`src/rtl/seq_mult_pkg.sv`:
```
// seq_mult_pkg -- shared types and helpers for the shift-add multiplier
// controller.
//
// Contents:
//   state_t    : controller state encoding (IDLE, LOAD, CALC, DONE)
//   DEF_WIDTH  : default operand width, which is also the number of steps
//   cnt_w()    : width of the step counter for a given operand width
package seq_mult_pkg;

  typedef enum logic [1:0] {
    IDLE = 2'd0,
    LOAD = 2'd1,
    CALC = 2'd2,
    DONE = 2'd3
  } state_t;

  localparam int DEF_WIDTH = 16;

  // The counter only ever holds 0..width-1, so $clog2(width) bits are enough.
  // The floor of 1 keeps the counter from collapsing to zero bits.
  function automatic int cnt_w(input int width);
    return (width <= 2) ? 1 : $clog2(width);
  endfunction

endpackage

```
`src/rtl/seq_mult_step_cnt.sv`:
```
// seq_mult_step_cnt -- step counter for the shift-add sequencer.
//
// The counter has three controls, in priority order:
//   clr   : force the count to 0 (highest priority)
//   en    : advance by one; after reaching WIDTH-1 it wraps to 0
//   (none): hold the current value
// The wrap is an explicit comparison against WIDTH-1. This keeps the count
// in 0..WIDTH-1 even when WIDTH is not a power of two.
//
// Ports:
//   clk   in   rising-edge clock
//   clr   in   synchronous clear
//   en    in   count enable
//   count out  current step index [CNT_W-1:0]
//   last  out  count == WIDTH-1 (terminal step)
module seq_mult_step_cnt
  import seq_mult_pkg::*;
#(
  parameter int WIDTH = DEF_WIDTH,
  parameter int CNT_W = cnt_w(WIDTH)
) (
  input  logic             clk,
  input  logic             clr,
  input  logic             en,
  output logic [CNT_W-1:0] count,
  output logic             last
);

  localparam logic [CNT_W-1:0] TERM = CNT_W'(WIDTH - 1);

  assign last = (count == TERM);

  always_ff @(posedge clk) begin
    if (clr)
      count <= '0;
    else if (en)
      count <= last ? '0 : count + CNT_W'(1);
  end

endmodule

```
`src/rtl/seq_mult_ctrl.sv`:
```
// seq_mult_ctrl -- control FSM for a shift-add sequential multiplier.
//
// Handshake overview:
//   1. A start request is accepted when start_valid && start_ready.
//   2. In the next cycle, load pulses for one cycle.
//   3. The controller then issues WIDTH step strobes. Each strobe is either
//      add_shift or shift, chosen by the datapath's current multiplier LSB.
//   4. done_valid is then held high until done_ready is seen.
//
// Timing from an accept in cycle t:
//   load               : cycle t+1
//   step strobes       : cycles t+2 .. t+WIDTH+1
//   done_valid rises   : cycle t+WIDTH+2
//
// Ports:
//   clk            in   rising-edge clock
//   reset          in   synchronous active-high reset
//   abort          in   (only with SEQ_MULT_CTRL_ABORT_EN) cancel the
//                       operation while in LOAD or CALC
//   start_valid    in   start request
//   start_ready    out  controller idle
//   multiplier_lsb in   LSB of the datapath multiplier register
//   load           out  one-cycle operand load / accumulator clear
//   add_shift      out  step strobe: add multiplicand, then shift
//   shift          out  step strobe: shift only
//   step_count     out  steps completed in the current operation
//   busy           out  high in LOAD and CALC
//   done_valid     out  product stable in datapath
//   done_ready     in   consumer accepts product
//
// Optional feature macro: SEQ_MULT_CTRL_ABORT_EN. When it is defined, the
// abort port is added. Without it, every accepted operation runs to DONE.
module seq_mult_ctrl
  import seq_mult_pkg::*;
#(
  parameter int WIDTH = DEF_WIDTH,
  parameter int CNT_W = cnt_w(WIDTH)
) (
  input  logic             clk,
  input  logic             reset,
`ifdef SEQ_MULT_CTRL_ABORT_EN
  input  logic             abort,
`endif
  input  logic             start_valid,
  output logic             start_ready,
  input  logic             multiplier_lsb,
  output logic             load,
  output logic             add_shift,
  output logic             shift,
  output logic [CNT_W-1:0] step_count,
  output logic             busy,
  output logic             done_valid,
  input  logic             done_ready
);

  state_t           state;
  logic             abort_hit;
  logic             cnt_clr;
  logic             cnt_en;
  logic             cnt_last;
  logic [CNT_W-1:0] cnt;

  // An abort counts only while an operation is in flight (LOAD or CALC).
  // In IDLE and DONE it is ignored.
`ifdef SEQ_MULT_CTRL_ABORT_EN
  assign abort_hit = abort && ((state == LOAD) || (state == CALC));
`else
  assign abort_hit = 1'b0;
`endif

  // The counter is cleared in LOAD so that every operation starts at step 0.
  // It is also cleared on reset and on abort, which drops any partial
  // progress. The counter wraps to 0 by itself on the final CALC step.
  assign cnt_clr = reset || (state == LOAD) || abort_hit;
  assign cnt_en  = (state == CALC) && !abort_hit;

  seq_mult_step_cnt #(
    .WIDTH (WIDTH),
    .CNT_W (CNT_W)
  ) u_step_cnt (
    .clk   (clk),
    .clr   (cnt_clr),
    .en    (cnt_en),
    .count (cnt),
    .last  (cnt_last)
  );

  assign step_count = cnt;

  // The step strobes follow the live multiplier LSB. The datapath shifts
  // that register on every step, so the LSB seen in a cycle already belongs
  // to that cycle's step. A registered copy would be one step late.
  assign add_shift = cnt_en &&  multiplier_lsb;
  assign shift     = cnt_en && !multiplier_lsb;

  // The FSM registers its handshake and status outputs together with the
  // state, so each output always matches the state it describes.
  always_ff @(posedge clk) begin
    if (reset) begin
      state       <= IDLE;
      start_ready <= 1'b1;
      load        <= 1'b0;
      busy        <= 1'b0;
      done_valid  <= 1'b0;
    end else begin
      case (state)
        IDLE: begin
          if (start_valid) begin
            state       <= LOAD;
            start_ready <= 1'b0;
            load        <= 1'b1;
            busy        <= 1'b1;
          end
        end

        LOAD: begin
          load <= 1'b0;
          if (abort_hit) begin
            state       <= IDLE;
            start_ready <= 1'b1;
            busy        <= 1'b0;
          end else begin
            state <= CALC;
          end
        end

        CALC: begin
          if (abort_hit) begin
            state       <= IDLE;
            start_ready <= 1'b1;
            busy        <= 1'b0;
          end else if (cnt_last) begin
            // The terminal step fires in this cycle. The counter wraps to
            // 0 on the same edge.
            state      <= DONE;
            busy       <= 1'b0;
            done_valid <= 1'b1;
          end
        end

        DONE: begin
          if (done_ready) begin
            state       <= IDLE;
            done_valid  <= 1'b0;
            start_ready <= 1'b1;
          end
        end

        default: begin
          state       <= IDLE;
          start_ready <= 1'b1;
          load        <= 1'b0;
          busy        <= 1'b0;
          done_valid  <= 1'b0;
        end
      endcase
    end
  end

endmodule

```
`config.mk`:
```
export PLATFORM = asap7
export DESIGN_NAME = seq_mult_ctrl
export DESIGN_NICKNAME = d
export VERILOG_FILES = /design/src/rtl/seq_mult_pkg.sv /design/src/rtl/seq_mult_step_cnt.sv /design/src/rtl/seq_mult_ctrl.sv
export SDC_FILE = /design/constraint.sdc
export NUM_CORES = 1
export LEC_CHECK = 0
export BUFFER_PORTS_ARGS = -buffer_cell BUFx2_ASAP7_75t_R
export CORE_MARGIN = 1
export CORE_UTILIZATION = 40
export CORNER = TC
export DETAILED_ROUTE_END_ITERATION = 8
export PLACE_DENSITY_LB_ADDON = 0.12
export SLEW_MARGIN = 10
export SYNTH_ARGS = -nofsm -noshare
export SYNTH_HDL_FRONTEND = slang
export SYNTH_SLANG_ARGS = --single-unit
```
`constraint.sdc`:
```
# times in ps, capacitances in fF
create_clock -name clk -period 210 [get_ports clk]
set_input_delay 42 -clock clk [delete_from_list [all_inputs] [get_ports clk]]
set_output_delay 42 -clock clk [all_outputs]
set_load 5 [all_outputs]
```
== Word-level counts from Yosys, hierarchy flattened ==
Index checks and enable logic that the tools add are counted.

* Register bits after elaboration: 10
* Memories: 0
* Bits in latches: 0
* Logic and storage cells: 44
* Bits in writable memories: 0
* Memory bits (read-only): 0

* Muxes and demuxes: 15
* Div/mod/pow operators: 0
* Equal/unequal tests: 7
* Reduce and logical (&&, ||, !) cells: 14
* Add/subtract/negate cells: 1
* Multiply operators: 0
* Bitwise logic cells: 1
* $lt $le $gt $ge: 0
* Shift-type cells: 0

{| class="wikitable"
|+ Operators by type and width
! kind !! count
|-
| AND reduction 3 bit || 4
|-
| one-hot mux 1 bit (2 select lines) || 4
|-
| one-hot mux 2 bit (4 select lines) || 1
|-
| two-way mux 1 bit || 6
|-
| two-way mux 2 bit || 3
|-
| nonzero test 2 bit || 3
|-
| adder 4 x 1 -> 4 bit, second input constant || 1
|-
| == test 2 bit, second input constant || 2
|-
| == test 4 bit, second input constant || 1
|-
| two-way mux 4 bit || 1
|-
| inequality test 2 bit, second input constant || 2
|-
| == test 2 x 1 -> 1 bit, second input constant || 1
|-
| logical AND 1 bit || 2
|-
| logical NOT 2 bit || 1
|-
| inequality test 2 x 1 -> 1 bit, second input constant || 1
|-
| AND reduction 2 bit || 1
|-
| OR reduction 2 bit || 1
|-
| logical NOT 1 bit || 1
|-
| logical OR 1 bit || 1
|-
| NOT 1 bit || 1
|}

== Longest topological paths before layout ==
Gate-level depths: netlist (run 1).

* Depth in word-level cells: 4
* Depth in mapped cells: 5
* Mapped depth without buffers: 3

== Cells and area by module ==
From an unflattened synthesis (run 1), not the netlist that was laid out.

* Cell total of the unflattened synthesis: 61
* Area total of the unflattened synthesis: 7.407 µm²

{| class="wikitable"
|+ By module, submodules not included
! module !! cells an instance !! area an instance (µm²) !! instances !! sequential area each (µm²)
|-
| seq_mult_ctrl || 38 || 4.695 || 1 || 1.750
|-
| seq_mult_step_cnt || 23 || 2.712 || 1 || 1.166
|}

== Worst setup path before layout (run 1) ==
No wires, ideal clock.

* Path kind: register -> register
* Start point: register u_step_cnt.count[2]
* End point: register u_step_cnt.count[3]
* Data arrival time: 172.0 ps
* Stages on the path, launching flop included: 4
* Setup slack: 18.1 ps
* Setup time: 19.9 ps
* Clock period less this slack: 191.9 ps
* Path buffers: 0
* Cells stage by stage: DFFHQNx1 INVx1 AND5x1 OA31x2

* Longest elaborated chain between the ends: 2

{| class="wikitable"
|+ RTL lines
! element !! RTL line !! text
|-
| from (decl) || seq_mult_step_cnt.sv:25 || <nowiki>output logic [CNT_W-1:0] count,</nowiki>
|-
| from (signal assigned) || seq_mult_step_cnt.sv:37 || <nowiki>count <= last ? '0 : count + CNT_W'(1);</nowiki>
|-
| adder 4 x 1 -> 4 bit or == test 4 bit (tied branches) || seq_mult_step_cnt.sv:37, seq_mult_step_cnt.sv:31 ||
|-
| two-way mux 4 bit (*) || seq_mult_step_cnt.sv:37 ||
|}

Mark *: on every way between the ends. The rest lies on a longest branch, timed or not.
A chain may end at the register's enable or synchronous reset.

== Final worst setup path (run 1) ==
* Start point: register state[1]
* End point: output port add_shift

* Longest elaborated chain between the ends: 2

{| class="wikitable"
|+ RTL lines
! element !! RTL line !! text
|-
| from (decl) || seq_mult_ctrl.sv:56 || <nowiki>state_t state;</nowiki>
|-
| from (signal assigned) || seq_mult_ctrl.sv:100 || <nowiki>state <= IDLE;</nowiki>
|-
| from (signal assigned) || seq_mult_ctrl.sv:109 || <nowiki>state <= LOAD;</nowiki>
|-
| from (signal assigned) || seq_mult_ctrl.sv:119 || <nowiki>state <= IDLE;</nowiki>
|-
| == test 2 bit || seq_mult_ctrl.sv:75 || <nowiki>assign cnt_en = (state == CALC) && !abort_hit;</nowiki>
|-
| logical AND 1 bit || seq_mult_ctrl.sv:93 || <nowiki>assign add_shift = cnt_en && multiplier_lsb;</nowiki>
|-
| to (decl) || seq_mult_ctrl.sv:48 || <nowiki>output logic add_shift,</nowiki>
|}

No other way between the ends.

==> key figures, run 1 <==
STA
  • Final Hold Viols: 0
  • Slew HR: 0.829
  • Final Slew Violations: 0
  • Max Clock Freq: 4860 MHz
  • Slew at the pin with the worst max-slew slack: 54.8 ps
  • Clk_skew: 1.93 ps
  • WHS: 21.2 ps
  • Crit share post-route: 0.980
  • Tmin final: 206 ps
  • RSZ-0062 raised after global routing: true
  • Final setup fails: 0
  • Setup TNS: 0 ps

Floorplan
  • Starting Density: 0.422
  • Row count: 16
  • DIE AREA: 42.5 um2
  • Die Y: 6.52 um
  • Die width: 6.52 um
  • Core area: 19.4 um2
  • Num ports: 15

Clock tree
  • Clk sinks: 10
  • Root Buffer: BUFx2
  • H-tree Lvls: 1
  • Register clock-pin slew on the reported worst setup and hold paths: 17 ps
  • CTS tree: done
  • CTS max path bufs: 2
  • Clock latency on the worst-skew pair: 38 ps
  • CTS buffer count: 3

Worst setup path
  • FF-to-FF setup slack: 9 ps
  • R2R depth: 3
  • Worst R2R End: busy
  • CP required: 168 ps
  • Worst setup path end: add_shift
  • Critical Path AT: 164 ps
  • Crit path kind: register to primary output
  • CP endpoint kind: primary output
  • Critical Path Fanout Max: 4
  • Critical Path Source Type: register
  • Critical Path Source: state[1]
  • Crit Reg-Reg Startpoint: u_step_cnt.count[1]

Synthesis
  • YS warnings: 1
  • Synth Register Bits: 10
  • Synth unique cells: 22
  • Syn Nets: 68
  • Register area share after synthesis: 0.357
  • Syn avg cell area: 0.130 um2
  • Post-Syn Instances: 63
  • Synthesized cell area: 8.18 um2

Drt
  • Drt initial violations: 30
  • Final WL: 153 um
  • Antenna Nets Post-Route: 0
  • Via/cell ratio: 5.36
  • Drt pass-1 iters: 2
  • DRC Markers: 0
  • Routed WL per cell: 1.30 um
  • Vias: 633

Cells and area
  • Area growth from synthesis to layout: 33.0%
  • Util after Layout: 0.562
  • Diode count: 0
  • Most frequent cells in the layout: 15 x BUFx2, 10 x INVx1, 10 x DFFHQNx1, 10 x BUFx3, 6 x AO21x1
  • Layout Cells excl Fill: 118
  • Fin area: 10.9 um2
  • Share of layout cells above drive strength 1: 0.465
  • Commonest non-fill, non-tap cell in the layout: BUFx2
  • Fin nets: 93

GRT
  • Vias in the first global route: 620
  • Total track usage: 0.0477
  • M2 GRT Util: 0.0981
  • M3 usage: 0.0874
  • Busiest grt layer: M2
  • GRT Residual Overflow: 0
  • First-pass GRT wire length: 248 um
  • Global Route M4 Usage: 0.0370
  • Largest net degree at the start of global routing: 10

Power
  • VDD IR max: 4820 uV
  • Pwr per Cell Area: 13000 nW/um2
  • P_leak: 9.70 nW

Placement
  • Post-DP HPWL: 111 um
  • Placed Area: 10.1 um2
  • IO buf count: 14
  • Cells after DPL: 109
  • Routability Congestion: 0.472

Run status
  • Status: finished clean

Job
  • Max cap viols: 0

Hold path
  • Hold Path Class: input port to register
[report_power, final]
group          internal [mW]  switching, mW  total (mW)  leakage [nW]
Sequential            0.0625        0.00246      0.0650          2.23
Combinational         0.0194         0.0251      0.0445          7.26
Clock                 0.0147         0.0171      0.0318         0.205
[area by class of cell]
class | count | area (um2)
Inverter | 12 | 0.569
Tap cell | 32 | 0.933
Multi-Input combinational cell | 38 | 4.34
Clock buffer | 3 | 0.219
Sequential cell | 10 | 2.92
Fill cell | 132 | 8.49
Timing Repair Buffer | 23 | 1.90
[state kept, by name, indices dropped and copies added, names as in the netlist]
signal,count
done_valid,1
u_step_cnt.count,4
state,2
busy,1
start_ready,1
load,1
[how the worst min path moves through the flow]
stage | start | endpoint | slack, ps | cells after the start
final | reset | state[1] | 21 | 2
after global placement | reset | done_valid | 64 | 2
after global routing | reset | done_valid | 20 | 2
after detailed placement | reset | state[1] | 64 | 2
after CTS | reset | done_valid | 20 | 2
after floorplan | reset | done_valid | 37 | 1
[synthesized netlist by cell type, drive strengths merged]
master  instances  area, um2
INV            12      0.554
DFFHQN         10       2.92
AO21            6      0.525
AND3            5      0.437
NOR2            4      0.350
BUF             3      0.365
NAND2           3      0.262
OA31            3      0.656
AND2            2      0.175
AO31            2      0.467
AOI21           2      0.233
OR3             2      0.175
OR4             2      0.204
AND4            1      0.117
AND5            1      0.117
AO33            1      0.146
AOI211          1      0.175
OA211           1      0.117
OA21            1      0.102
OR2             1     0.0875
[through the flow]
stage	setup slack (ps)	power, mW
6_report	4.13	0.141
5_1_grt	-1.36	0.145
4_1_cts	2.51	0.141
3_5_place_dp	14.2	0.106
3_3_place_gp	16.6	0.106
2_1_floorplan	18.1	0.0983
[repair_timing]
item / 4_1_cts / 5_1_grt
cloned: 0 / 0
endpoints found under the setup margin: 2 / 3
hold endpoints to repair: 0 / 0
hold buffers: 0 / 0
setup buffers: 4 / 2
resized for setup: 3 / 0
[worst max-delay path, cell delays in order, from the launching register on]
cell	delay (ps)
DFFHQNx1	61
INVx3	15
AND3x1	25
BUFx3	24
[logic make-up after synthesis]
group	count (synthesis)	synth area share
AND/OR/NAND/NOR	21	0.235
AO/OA/AOI/OAI	17	0.296
buffers and inverters	15	0.112
flip-flops	10	0.357
[routing by layer]
metal	wire length [um]	vias to the layer above
M4	17	8
M1	-	263
M3	69	35
M2	63	327
M5	3	0
M6	0	0
M7	0	-
Power figures use the tool's default switching activity.
==> run 2, diff against run 1 <==
--- a/config.mk
+++ b/config.mk
@@ -10,6 +10,7 @@
 export CORE_UTILIZATION = 40
 export CORNER = TC
 export DETAILED_ROUTE_END_ITERATION = 8
+export MAX_ROUTING_LAYER = M5
 export PLACE_DENSITY_LB_ADDON = 0.12
 export SLEW_MARGIN = 10
 export SYNTH_ARGS = -nofsm -noshare
==> key figures, run 2 (synthesized netlist as in run 1, its figures left out) <==
Floorplan
  • Num ports: 15 (unchanged)
  • Row count: 16 (unchanged)
  • Die Y: 6.52 um (unchanged)
  • Starting Density: 0.422 (unchanged)
  • DIE AREA: 42.5 um2 (unchanged)
  • Die width: 6.52 um (unchanged)
  • Core area: 19.4 um2 (unchanged)

Worst setup path
  • CP endpoint kind: primary output
  • Critical Path Source Type: register
  • Worst R2R End: busy
  • Crit path kind: register to primary output
  • CP max stage cell: DFFHQNx1
  • R2R depth: 4 (+1)
  • CP top delay family: flip-flops
  • FF-to-FF setup slack: 7 ps (about the same)
  • CP Cell Sequence: INVx3 > AND3x1 > BUFx3
  • CP required: 168 ps (about the same)
  • Critical Path Max Stage Delay: 62 ps (about the same)
  • Worst path bufs/invs: 2 (unchanged)
  • Critical Path AT: 167 ps (+3 ps)
  • Crit Reg-Reg Startpoint: u_step_cnt.count[0]
  • Critical Path Fanout Max: 4 (unchanged)

Drt
  • DRC Markers: 0 (unchanged)
  • Final WL: 159 um (+3.9%)
  • Antenna Nets Post-Route: 0 (unchanged)
  • Vias: 666 (+5.2%)
  • Drt pass-1 iters: 2 (unchanged)
  • Routed WL per cell: 1.30 um (+0.51%)
  • Via/cell ratio: 5.46 (+1.8%)
  • Drt initial violations: 19 (-37%)

Placement
  • IO buf count: 14 (unchanged)
  • Routability Congestion: 0.519 (+10%)
  • Placed Area: 10.2 um2 (+0.87%)
  • Post-DP HPWL: 114 um (+2.9%)
  • Cells after DPL: 110 (+0.92%)

STA
  • Slew HR: 0.865 (+0.0365)
  • Final setup fails: 0 (unchanged)
  • Setup TNS: 0 ps (unchanged)
  • Clk_skew: 2.97 ps (+1.04 ps)
  • Max Clock Freq: 4790 MHz (-1.5%)
  • RSZ-0062 raised after global routing: true
  • Tmin final: 209 ps (+3.07 ps)
  • Crit share post-route: 0.995 (+0.0146)
  • Final Hold Viols: 0 (unchanged)
  • Slew at the pin with the worst max-slew slack: 43.2 ps (-11.7 ps)
  • Final Slew Violations: 0 (unchanged)

Cells and area
  • Util after Layout: 0.583 (+0.0211)
  • Share of layout cells above drive strength 1: 0.500 (+0.0349)
  • Diode count: 0 (unchanged)
  • Fin area: 11.3 um2 (+3.8%)
  • Biggest regs: u_step_cnt.count (4), state (2)
  • Max reg flops: 4 (unchanged)
  • Commonest non-fill, non-tap cell in the layout: BUFx2
  • Layout Cells excl Fill: 122 (+3.4%)
  • Fin nets: 96 (+3.2%)
  • Area growth from synthesis to layout: 38.0%
  • Most frequent cells in the layout: 15 x BUFx2, 13 x BUFx3, 10 x DFFHQNx1
  • Reg with most FFs: u_step_cnt.count

GRT
  • Largest net degree at the start of global routing: 10 (unchanged)
  • Total track usage: 0.0664 (+0.0187)
  • GRT Residual Overflow: 0 (unchanged)
  • First-pass GRT wire length: 271 um (+9.3%)
  • Vias in the first global route: 651 (+5.0%)

Hold path
  • Worst Hold Depth: 2 (unchanged)
  • Hold wc startpoint: reset
  • Hold Path Class: input port to register
  • Min-Delay Endpoint: done_valid

Power
  • Pwr per Cell Area: 13700 nW/um2 (+5.8%)
  • VDD IR max: 5000 uV (+3.7%)
  • Final Total Pwr: 0.155 mW (+9.7%)
  • P_leak: 10.5 nW (+8.5%)

Run status
  • Status: finished clean

Clock tree
  • H-tree Lvls: 1 (unchanged)
  • Clock latency on the worst-skew pair: 41 ps (+3 ps)
  • Hold buffer count at CTS: 0 (unchanged)
  • CTS max path bufs: 2 (unchanged)
  • CTS buffer count: 3 (unchanged)
  • Clk sinks: 10 (unchanged)
  • Register clock-pin slew on the reported worst setup and hold paths: 22 ps (+5 ps)
  • Root Buffer: BUFx2
  • CTS tree: done

Job
  • Max cap viols: 0 (unchanged)
## run 2: worst max path at each step
stage	startpoint	endpoint	depth (start not counted)
5_1_grt	state[1]	shift	3
4_1_cts	state[1]	add_shift	3
3_3_place_gp	u_step_cnt.count[0]	busy	3
3_5_place_dp	u_step_cnt.count[0]	busy	3
6_report	state[1]	add_shift	3
2_1_floorplan	u_step_cnt.count[2]	u_step_cnt.count[3]	3
## run 2: layout make-up
class | instances | area, um2
Fill cell | 121 | 8.08
Clock buffer | 4 | 0.335
Sequential cell | 10 | 2.92
Inverter | 12 | 0.598
Timing Repair Buffer | 26 | 2.16
Multi-Input combinational cell | 38 | 4.34
Tap cell | 32 | 0.933
## run 2: timing repair
item	4_1_cts	5_1_grt
pin swaps	0	0
setup buffers	7	1
hold endpoints to repair	0	0
endpoints found under the setup margin	4	4
resized for setup	3	2
## run 2: per-layer routing
layer  global-route usage  wire length, um  vias up  share of wire
M1                      -                -      270              -
M2                  0.110               66      347           0.42
M3                 0.0957               75       39           0.47
M4                 0.0320               13       10          0.082
M5                 0.0113                4        0          0.025
M6                      -                0        0              0
M7                      -                0        -              0
## run 2: per-stage QoR
stage	hold WS, ps	worst slack [ps]
after floorplan	36.7	18.1
after global placement	63.8	19.9
after detailed placement	64.3	17.3
after CTS	17.2	0.605
after global routing	17.1	-4.82
final	17.7	1.07
## run 2: worst reg2reg max path, delay by kind of cell (launching register included)
| kind | cells | stage delay, ps |
|---|---|---|
| AO/OA/AOI/OAI | 1 | 40 |
| buffers and inverters | 1 | 26 |
| flip-flops | 1 | 59 |
| AND/OR/NAND/NOR | 2 | 75 |
## run 2: report_power, final
group | internal, mW | switching, mW
combinational | 0.0203 | 0.0261
sequential | 0.0622 | 0.00198
clock | 0.0233 | 0.0212
total | 0.106 | 0.0493
==> run 3, diff against run 2 <==
==> constraint.sdc (replaced) <==
# times in ps, capacitances in fF
create_clock -name clk -period 190 [get_ports clk]
set_input_delay 38 -clock clk [delete_from_list [all_inputs] [get_ports clk]]
set_output_delay 38 -clock clk [all_outputs]
set_load 5 [all_outputs]
==> key figures, run 3 (synthesized netlist as in run 1, its figures left out) <==
Run status
  • Status: finished with violations
  • Failing checks: negative setup slack

Placement
  • IO buf count: 14 (unchanged)
  • Cells after DPL: 114 (+3.6%)
  • Post-DP HPWL: 119 um (+4.2%)
  • Routability Congestion: 0.526 (+1.3%)

Floorplan
  • Core area: 19.4 um2 (unchanged)
  • Row count: 16 (unchanged)
  • Num ports: 15 (unchanged)
  • Die width: 6.52 um (unchanged)
  • DIE AREA: 42.5 um2 (unchanged)
  • Starting Density: 0.422 (unchanged)
  • Die Y: 6.52 um (unchanged)

Clock tree
  • Root Buffer: BUFx2
  • CTS max path bufs: 2 (unchanged)
  • Clk sinks: 10 (unchanged)
  • Clock latency on the worst-skew pair: 40 ps (about the same)
  • H-tree Lvls: 1 (unchanged)
  • CTS tree: done
  • Hold buffer count at CTS: 0 (unchanged)
  • CTS buffer count: 3 (unchanged)
  • Register clock-pin slew on the reported worst setup and hold paths: 21 ps (about the same)

Cells and area
  • Max reg flops: 4 (unchanged)
  • Commonest non-fill, non-tap cell in the layout: BUFx3
  • Biggest regs: u_step_cnt.count (4), state (2)
  • Diode count: 0 (unchanged)
  • Area growth from synthesis to layout: 48.1%
  • Util after Layout: 0.626 (+0.0429)
  • Fin nets: 101 (+5.2%)
  • Reg with most FFs: u_step_cnt.count
  • Most frequent cells in the layout: 18 x BUFx3, 11 x BUFx2, 9 x DFFHQNx1
  • Layout Cells excl Fill: 127 (+4.1%)
  • Share of layout cells above drive strength 1: 0.568 (+0.0684)

Drt
  • Highest Signal Layer: M5
  • Antenna Nets Post-Route: 0 (unchanged)
  • DRC Markers: 0 (unchanged)
  • Vias: 686 (+3.0%)
  • M3 wire length: 73 um (-2.7%)
  • M4 WL post-DR: 14 um (+7.7%)
  • Drt pass-1 iters: 3 (+1)
  • Via/cell ratio: 5.40 (-1.1%)
  • Routed WL per cell: 1.29 um (-0.92%)
  • WL M2: 68 um (+3.0%)
  • Final WL: 164 um (+3.1%)
  • Drt initial violations: 3 (-16)

Worst setup path
  • Critical Path Fanout Max: 4 (unchanged)
  • Critical Path Max Stage Delay: 59 ps (-3 ps)
  • CP endpoint kind: primary output
  • Critical Path AT: 168 ps (about the same)
  • CP Cell Sequence: INVx2 > AND3x1 > BUFx3
  • Crit path kind: register to primary output
  • CP required: 152 ps (-16 ps)
  • CP max stage cell: DFFHQNx1
  • Critical Path Source: state[1]
  • Critical Path Source Type: register
  • Crit Reg-Reg Startpoint: u_step_cnt.count[2]

Hold path
  • Hold Path Class: input port to register
  • Hold wc startpoint: reset

STA
  • Final worst slack: -15.6 ps (-16.7 ps)
  • Tmin final: 206 ps
  • Final Slew Violations: 0 (unchanged)
  • Setup TNS: -30.3 ps (-30.3 ps)
  • Slew HR: 0.880 (+0.0146)
  • Crit share post-route: 1.08
  • Clk_skew: 3.06 ps (+0.0850 ps)
  • Final Hold Viols: 0 (unchanged)
  • RSZ-0062 raised after global routing: true
  • Slew at the pin with the worst max-slew slack: 38.5 ps (-4.67 ps)
  • Max Clock Freq: 4860 MHz
  • Final setup fails: 2 (+2)
  • WHS: 12.7 ps (-4.97 ps)

GRT
  • Total track usage: 0.0700 (+0.00367)
  • First-pass GRT wire length: 280 um (+3.3%)
  • Largest net degree at the start of global routing: 10 (unchanged)
  • GRT Residual Overflow: 0 (unchanged)
  • Vias in the first global route: 676 (+3.8%)

Power
  • VDD IR max: 4800 uV (-3.9%)
  • P_leak: 12.8 nW (+22%)
  • Pwr per Cell Area: 14500 nW/um2 (+5.2%)
  • Final Total Pwr: 0.175 mW (+13%)

Job
  • Max cap viols: 0 (unchanged)
## run 3: cell count changes in the layout (fill, tap and decap cells not counted), moves of 2 or more
cell,previous run,this run
BUFx3,13,18
INVx4,0,2
BUFx6f,1,5
INVx2,1,3
BUFx2,15,11
INVx1,9,6
## run 3: path summary, 6_finish.rpt
path                end  slack, ps  depth (start not counted)
max reg2reg        busy          2                          3
min          done_valid         13                          2
max               shift        -16                          3
min reg2reg        busy         71                          2
## run 3: layer usage
| layer | up-vias | track usage |
|---|---|---|
| M1 | 280 | - |
| M2 | 362 | 0.111 |
| M3 | 33 | 0.101 |
| M4 | 11 | 0.0230 |
| M5 | 0 | 0.0297 |
| M6 | 0 | - |
| M7 | - | - |
## run 3: cell type report
| class | instances | area, um2 |
|---|---|---|
| fill | 110 | 7.25 |
| multi-input combinational | 38 | 4.34 |
| sequential | 10 | 2.93 |
| timing repair buffer | 31 | 2.89 |
| tap | 32 | 0.933 |
| inverter | 12 | 0.685 |
| clock buffer | 4 | 0.335 |
## run 3: power breakdown
group | internal (mW) | total (mW) | switching (mW)
Clock | 0.0257 | 0.0484 | 0.0227
Combinational | 0.0256 | 0.0554 | 0.0297
Sequential | 0.0690 | 0.0714 | 0.00243
## run 3: through the flow
step / area (um2) / worst slack [ps]
final: 12.1 / -15.6
after global routing: 12.1 / -21.0
after CTS: 11.9 / -14.5
after detailed placement: 10.7 / -3.87
after global placement: 10.7 / -0.519
after floorplan: 8.21 / 0.560
## run 3: worst max-delay path, delay by kind of cell (launching register included)
kind | cells | cell delay [ps]
buffers and inverters | 2 | 40
and+or+nand+nor | 1 | 27
DFF | 1 | 59
## run 3: what timing repair did
action | in CTS | in global routing
endpoints found under the hold margin | 0 | 0
gates resized for setup | 16 | 2
setup endpoints to repair | 8 | 8
pin swaps | 3 | 0
setup buffers | 7 | 2
